<file path="src/rtl/spi_dac_pkg.sv">
// Shared types and defaults for the SPI DAC transmitter.
package spi_dac_pkg;

   typedef enum logic [2:0] {
      IDLE,
      SETUP,
      SHIFT,
      HOLD,
      GAP
   } state_e;

   localparam int unsigned DEF_DATA_WIDTH = 12;
   localparam int unsigned DEF_CMD_WIDTH  = 4;
   localparam int unsigned DEF_CLK_DIV    = 11;
   localparam int unsigned DEF_CS_SETUP   = 2;
   localparam int unsigned DEF_CS_HOLD    = 2;
   localparam int unsigned DEF_CS_GAP     = 2;

   function automatic int unsigned frame_w(input int unsigned cmd_w, input int unsigned data_w);
      return cmd_w + data_w;
   endfunction

   function automatic int unsigned max_u(input int unsigned a, input int unsigned b);
      return (a > b) ? a : b;
   endfunction

endpackage

</file>
<file path="src/rtl/spi_tx_baud.sv">
// Half-period counter for the serial clock; flags the edge at which sck rises or falls.
module spi_tx_baud #(
   parameter int unsigned CLK_DIV = 11
) (
   input  logic clk,
   input  logic n_rst,
   input  logic en_i,
   input  logic sck_i,
   output logic rise_c_o,
   output logic fall_c_o
);

   localparam int unsigned CNT_W = $clog2(CLK_DIV) + 1;

   logic [CNT_W-1:0] cnt_q, cnt_d;
   logic             term_c;

   always_ff @(posedge clk) begin
      if (!n_rst) cnt_q <= '0;
      else        cnt_q <= cnt_d;
   end

   // Counter is held at zero outside SHIFT so every frame starts on a full phase
   always_comb begin
      term_c = en_i && (cnt_q == CNT_W'(CLK_DIV - 1));
      cnt_d  = '0;
      if (en_i && !term_c) cnt_d = cnt_q + CNT_W'(1);
   end

   assign rise_c_o = term_c & ~sck_i;
   assign fall_c_o = term_c &  sck_i;

endmodule

</file>
<file path="src/rtl/spi_dac_tx.sv">
// SPI (mode 0) DAC frame transmitter: sends {cmd,data} MSB first under cs framing.
// Define SPI_DAC_TX_LDAC_EN to add the active-low ldac strobe after each frame.
module spi_dac_tx
   import spi_dac_pkg::*;
#(
   parameter int unsigned DATA_WIDTH = DEF_DATA_WIDTH,
   parameter int unsigned CMD_WIDTH  = DEF_CMD_WIDTH,
   parameter int unsigned CLK_DIV    = DEF_CLK_DIV,
   parameter int unsigned CS_SETUP   = DEF_CS_SETUP,
   parameter int unsigned CS_HOLD    = DEF_CS_HOLD,
   parameter int unsigned CS_GAP     = DEF_CS_GAP
) (
   input  logic                  clk,
   input  logic                  n_rst,
   input  logic                  tx_en,
   input  logic [CMD_WIDTH-1:0]  cmd,
   input  logic [DATA_WIDTH-1:0] data,
   output logic                  busy,
   output logic                  done,
   output logic                  cs,
   output logic                  sck,
   output logic                  dout
`ifdef SPI_DAC_TX_LDAC_EN
  ,output logic                  ldac
`endif
);

   localparam int unsigned FRAME   = frame_w(CMD_WIDTH, DATA_WIDTH);
   localparam int unsigned SETUP_N = max_u(CS_SETUP, 1);
   localparam int unsigned HOLD_N  = max_u(CS_HOLD, 1);
   // GAP state length; the idle cycle that samples tx_en closes the cs-high window
`ifdef SPI_DAC_TX_LDAC_EN
   localparam int unsigned GAP_N   = max_u(CS_GAP, 3);
`else
   localparam int unsigned GAP_N   = max_u(CS_GAP, 2) - 1;
`endif
   localparam int unsigned CYC_MAX = max_u(max_u(SETUP_N, HOLD_N), GAP_N);
   localparam int unsigned CYC_W   = $clog2(CYC_MAX) + 1;
   localparam int unsigned BIT_W   = $clog2(FRAME) + 1;

   state_e             state_q, state_d;
   logic [CYC_W-1:0]   cyc_q, cyc_d;
   logic [BIT_W-1:0]   bit_q, bit_d;
   logic [FRAME-1:0]   sh_q, sh_d;
   logic               sck_q, sck_d;
   logic               cs_q, cs_d;
   logic               busy_q, busy_d;
   logic               done_q, done_d;
   logic               rise_c, fall_c;
`ifdef SPI_DAC_TX_LDAC_EN
   logic               ldac_q, ldac_d;
`endif

   spi_tx_baud #(
      .CLK_DIV (CLK_DIV)
   ) u_baud (
      .clk      (clk),
      .n_rst    (n_rst),
      .en_i     (state_q == SHIFT),
      .sck_i    (sck_q),
      .rise_c_o (rise_c),
      .fall_c_o (fall_c)
   );

   always_ff @(posedge clk) begin
      if (!n_rst) begin
         state_q <= IDLE;
         cyc_q   <= '0;
         bit_q   <= '0;
         sh_q    <= '0;
         sck_q   <= 1'b0;
         cs_q    <= 1'b1;
         busy_q  <= 1'b0;
         done_q  <= 1'b0;
`ifdef SPI_DAC_TX_LDAC_EN
         ldac_q  <= 1'b1;
`endif
      end else begin
         state_q <= state_d;
         cyc_q   <= cyc_d;
         bit_q   <= bit_d;
         sh_q    <= sh_d;
         sck_q   <= sck_d;
         cs_q    <= cs_d;
         busy_q  <= busy_d;
         done_q  <= done_d;
`ifdef SPI_DAC_TX_LDAC_EN
         ldac_q  <= ldac_d;
`endif
      end
   end

   always_comb begin
      state_d = state_q;
      cyc_d   = cyc_q;
      bit_d   = bit_q;
      sh_d    = sh_q;
      sck_d   = sck_q;
      cs_d    = cs_q;
      busy_d  = busy_q;
      done_d  = 1'b0;
`ifdef SPI_DAC_TX_LDAC_EN
      // Low for the two cycles following the done cycle
      ldac_d  = !((state_q == GAP) && (cyc_q < CYC_W'(2)));
`endif

      unique case (state_q)
         IDLE: begin
            if (tx_en) begin
               sh_d    = {cmd, data};
               cs_d    = 1'b0;
               busy_d  = 1'b1;
               cyc_d   = '0;
               bit_d   = '0;
               state_d = SETUP;
            end
         end
         SETUP: begin
            if (cyc_q == CYC_W'(SETUP_N - 1)) begin
               cyc_d   = '0;
               state_d = SHIFT;
            end else begin
               cyc_d = cyc_q + CYC_W'(1);
            end
         end
         SHIFT: begin
            if (rise_c) begin
               sck_d = 1'b1;
               bit_d = bit_q + BIT_W'(1);
            end else if (fall_c) begin
               sck_d = 1'b0;
               // The last fall ends the shift; dout keeps the LSB through HOLD
               if (bit_q == BIT_W'(FRAME)) begin
                  cyc_d   = '0;
                  state_d = HOLD;
               end else begin
                  sh_d = {sh_q[FRAME-2:0], 1'b0};
               end
            end
         end
         HOLD: begin
            if (cyc_q == CYC_W'(HOLD_N - 1)) begin
               cs_d    = 1'b1;
               done_d  = 1'b1;
               sh_d    = '0;
               bit_d   = '0;
               cyc_d   = '0;
               state_d = GAP;
            end else begin
               cyc_d = cyc_q + CYC_W'(1);
            end
         end
         GAP: begin
            if (cyc_q == CYC_W'(GAP_N - 1)) begin
               busy_d  = 1'b0;
               cyc_d   = '0;
               state_d = IDLE;
            end else begin
               cyc_d = cyc_q + CYC_W'(1);
            end
         end
         default: begin
            state_d = IDLE;
         end
      endcase
   end

   assign busy = busy_q;
   assign done = done_q;
   assign cs   = cs_q;
   assign sck  = sck_q;
   assign dout = sh_q[FRAME-1];
`ifdef SPI_DAC_TX_LDAC_EN
   assign ldac = ldac_q;
`endif

endmodule

</file>
<file path="config.mk">
export PLATFORM = asap7
export DESIGN_NAME = spi_dac_tx
export DESIGN_NICKNAME = d
export VERILOG_FILES = /design/src/rtl/spi_dac_pkg.sv /design/src/rtl/spi_tx_baud.sv /design/src/rtl/spi_dac_tx.sv
export SDC_FILE = /design/constraint.sdc
export NUM_CORES = 1
export LEC_CHECK = 0
export ABC_AREA = 1
export BUFFER_PORTS_ARGS = -buffer_cell BUFx2_ASAP7_75t_R
export CAP_MARGIN = 15
export CORE_ASPECT_RATIO = 1.4
export CORE_UTILIZATION = 55
export CORNER = WC
export CTS_CLUSTER_SIZE = 12
export DETAILED_ROUTE_END_ITERATION = 12
export MAX_ROUTING_LAYER = M5
export PLACE_DENSITY_LB_ADDON = 0.2
export SYNTH_ARGS = -nofsm -noshare
export SYNTH_HDL_FRONTEND = slang
export SYNTH_HIERARCHICAL = 1
export SYNTH_MINIMUM_KEEP_SIZE = 0
export SYNTH_SLANG_ARGS = --single-unit
</file>
<file path="constraint.sdc">
# times in ps, capacitances in fF
create_clock -name clk -period 760 [get_ports clk]
set_input_delay 152 -clock clk [delete_from_list [all_inputs] [get_ports clk]]
set_output_delay 152 -clock clk [all_outputs]
set_load 5 [all_outputs]
</file>
==> results summary <==
The number of port buffers is 23. The master of the slowest instance on the critical path is DFFHQNx1_ASAP7_75t_R. Derived from the worst setup path, the maximum achievable clock frequency is 1690 MHz. Compared with the post-synthesis result, the final layout area differs by 9.84%. The required time at the endpoint of the critical path came out at 812 ps. The number of buffers and inverters on the critical path is 3.

The detail route stage leaves a number of antenna-violating nets equal to 0. STA classifies the critical path endpoint as a flop. The most used cell along the critical path is NAND2x1_ASAP7_75t_R. The count of synthesis-stage warnings from yosys is 33. The clock sink total is 35.

The maximum number of pins on one net before global-route repair came out at 28. For this design the ratio of total power to cell area is 6020 mW/mm^2. The final net count is ~310. The post-cts hold buffer count came out at 0. The effective utilization at floorplan is 56.4%. The area of the multi-input gates is 20.4 sq um.

The cell count after placement is ~360. The synthesized netlist net count is about 290. After detailed routing, the number of vias per cell comes to just over 6. The post-synthesis cell count came out at roughly 270.

The max-cap violation count came out at 0. The sequential cell area is approximately 10 sq um. The portion of synthesized cell area occupied by the leading cell type came out at 29.7%.

The number of remaining DRC errors is 0. The hold violation count in the final report came to 0. The count of filler cells inserted in the layout came out at 347. In the synthesized netlist the dominant register cell turns out to be DFFHQNx1_ASAP7_75t_R. The buffer levels on the longest clock path came out at 2. The floorplan die area is 98.5 sq um. The worst-skew pair later-pin latency came out at 79 ps. After layout, the worst path uses around four fifths of the clock period.

The fraction of layout instances using a drive strength above 1 is 25.3%. Setup violations remaining at the end of the flow were counted as 0. The detailed-route wire length came out at between 500 and 600 microns. The hold path startpoint is sh_q[8]. The startpoint identified for the worst register-to-register timing path is state_q[2]. The die span in y is 11.4 microns. The global-route usage over all layers came out at a little under a tenth. In this run the critical register-to-register path is captured at sh_q[15]. The final global-route overflow total is 0.

The cell family contributing the most delay on the critical path is simple AND/OR/NAND/NOR gates. The biggest area contributor in the post-synthesis netlist is DFFHQNx1_ASAP7_75t_R. The setup path with the least slack is of type flop to flop.

The number of CTS-inserted buffers came out at 5. The setup check on the worst reg-to-reg path leaves a slack of roughly 170 ps. The smallest clock period supported by the final layout is computed as 593 ps. Yosys attributes the largest share of cell area to DFFHQNx1_ASAP7_75t_R (30%), NAND3x1_ASAP7_75t_R (12%), AOI21x1_ASAP7_75t_R (9.8%). Sequential cells were found to cover just under 30% of the synthesized design area.

The delay of the slowest critical-path stage is 132 ps. The global placer's final weighted congestion is 0.558. Once placement finished, the instance area stood at roughly 37 sq um.

The post-CTS setup buffer count is 0. By instance count, the leading cell after synthesis is INVx1_ASAP7_75t_R. For the final routed database, the setup TNS stands at 0 ps. The clock-pin slew reported for the worst setup and hold paths after clock tree synthesis came out at 55 ps.

The leakage power summed over all cells is about 390 nW. The final design area excluding fillers came out at around 38 sq um. In this run the worst path has a maximum fanout of 16. The post-cts resize count came out at 0. The number of global-route vias before repair came out at 2,273. The slew at the pin closest to its max-slew limit came out at approximately 260 ps. The maximum clock skew at final layout is approximately 8.5 ps.

The number of H-tree branching levels is 2. The number of core rows is 34. Setup repair after global routing left no endpoint under its margin. For this run, the detailed router's first-pass iteration total came to 4. The wire length of the first global-routing pass is around 940 microns. The TritonCTS clock tree is done. The width of the chip is slightly below 9 microns. The critical path goes through NAND2x2 > NOR2x2 > INVx1 > NOR2x1 > NAND2x1 > INVx1 > AND3x1 > INVx1 > NAND2x1 > NAND2x1 > NAND2x1 > NOR2x2 > NAND3x1 > AOI21x1.

The sink of the worst hold path is sh_q[8]. The number of standard cells in the final layout excluding fillers came out at 364. The count of different cell masters after synthesis is 26. The worst hold path was traced through 3 stages.

The share of flip-flops with an asynchronous set or reset is 0%. After floorplanning, the core was sized to cover 61.0 sq um. Summed over all nets, the half-perimeter wirelength after detailed placement is about 390 microns. The wire length per cell is 1.48 microns. The final-report max-slew violation count was 0.

The relative slew slack is 19.8%. The depth of the worst register-to-register path came out at 14. STA classifies the critical path startpoint as a flop. The run finished with clean final reports.

For this block, the initial DRC count from the detailed router was 40. The routed layout has between 2,000 and 2,500 vias. A synthesized cell averages ~0.13 sq um. The number of antenna diodes in the final layout is 0. The top-level port count is 24. The post-synthesis instance area came out at 34.4 sq um. The commonest cells after synthesis are INVx1_ASAP7_75t_R (49), DFFHQNx1_ASAP7_75t_R (35), AOI21x1_ASAP7_75t_R (29), OAI21x1_ASAP7_75t_R (28), NAND3x1_ASAP7_75t_R (25).

The flop and latch count out of synthesis is 35. For the worst setup path, the data arrival time is between 600 and 700 ps. CTS placed an instance of BUFx2_ASAP7_75t_R at the clock tree root. The type of the worst min-delay path is flop to flop. The worst voltage drop across the vdd grid is ~2.4 mV.
==> placed cells by master, fill, tap and decap left out, drive strengths merged, types with 5 or more instances in the layout <==
cell,instances
AO22,15
OA21,10
DFFHQN,35
NOR2,21
BUF,33
INV,54
OAI21,28
AOI21,29
NAND3,25
AND2,13
NAND2,22
AND3,5
==> sequential cells by signal, indices dropped and copies added (netlist names) <==
| name | count |
|---|---|
| state_q | 3 |
| busy | 1 |
| u_baud/cnt_q | 5 |
| sh_q | 16 |
| sck | 1 |
| done | 1 |
| bit_q | 5 |
| cyc_q | 2 |
| cs | 1 |
==> layer usage <==
| layer | track usage, % | vias to the layer above | wire length [microns] |
|---|---|---|---|
| M7 | - | - | 0 |
| M6 | - | 0 | 0 |
| M5 | 2.56 | 0 | 18 |
| M4 | 1.40 | 20 | 27 |
| M3 | 16.2 | 87 | 279 |
| M2 | 15.1 | 1217 | 214 |
| M1 | - | 931 | - |
==> worst reg2reg max path, stage delays in order, from the launching register on <==
cell and delay (ps):
DFFHQNx1_ASAP7_75t_R 132, NAND2x2_ASAP7_75t_R 50, NOR2x2_ASAP7_75t_R 23, INVx1_ASAP7_75t_R 21, NOR2x1_ASAP7_75t_R 18, NAND2x1_ASAP7_75t_R 26, INVx1_ASAP7_75t_R 20, AND3x1_ASAP7_75t_R 33
INVx1_ASAP7_75t_R 18, NAND2x1_ASAP7_75t_R 23, NAND2x1_ASAP7_75t_R 27, NAND2x1_ASAP7_75t_R 32, NOR2x2_ASAP7_75t_R 87, NAND3x1_ASAP7_75t_R 35, AOI21x1_ASAP7_75t_R 23
==> kinds of logic (layout without fill, tap and decap cells) <==
kind of cell | after synthesis | count (layout) | synth area share, %
compound gates | 85 | 85 | 29.2
simple gates | 88 | 88 | 29.8
xor+xnor | 1 | 1 | 0.467
buf+inv | 63 | 87 | 10.8
flops | 35 | 35 | 29.7
==> power breakdown <==
| group | switching, mW | leakage [nW] | internal (mW) |
|---|---|---|---|
| registers | 0.00604 | 92.8 | 0.0646 |
| logic | 0.0891 | 287 | 0.0402 |
| clock network | 0.0150 | 11.9 | 0.0119 |
| total | 0.110 | 391 | 0.117 |
==> per-stage QoR <==
step	utilization, %	hold WS [ps]	setup WS (ps)	total power [mW]
after global routing	61.9	91.2	144	0.236
final	61.9	91.1	167	0.227
after CTS	61.9	91.9	165	0.228
after global placement	60.7	91.5	184	0.203
after detailed placement	60.7	92.2	178	0.203
after floorplan	-	89.9	136	0.198
==> how the worst max path moves through the flow <==
stage	endpoint	slack, ps	cells after the start	from
detailed placement	sh_q[8]	178	14	state_q[2]
CTS	sh_q[13]	165	14	state_q[2]
global placement	sh_q[1]	184	14	state_q[2]
global route	sh_q[4]	144	14	state_q[2]
floorplan	sh_q[15]	136	15	state_q[0]
finish	sh_q[15]	167	14	state_q[2]
==> area by class of cell <==
type,instances,share of cell area (%)
timing repair buffer,26,5.02
tap,68,5.25
inverter,53,6.53
clock buffer,7,1.82
sequential,35,27.0
clock inverter,1,0.193
multi-input combinational,174,54.2
(Power assumes the default switching activity.)
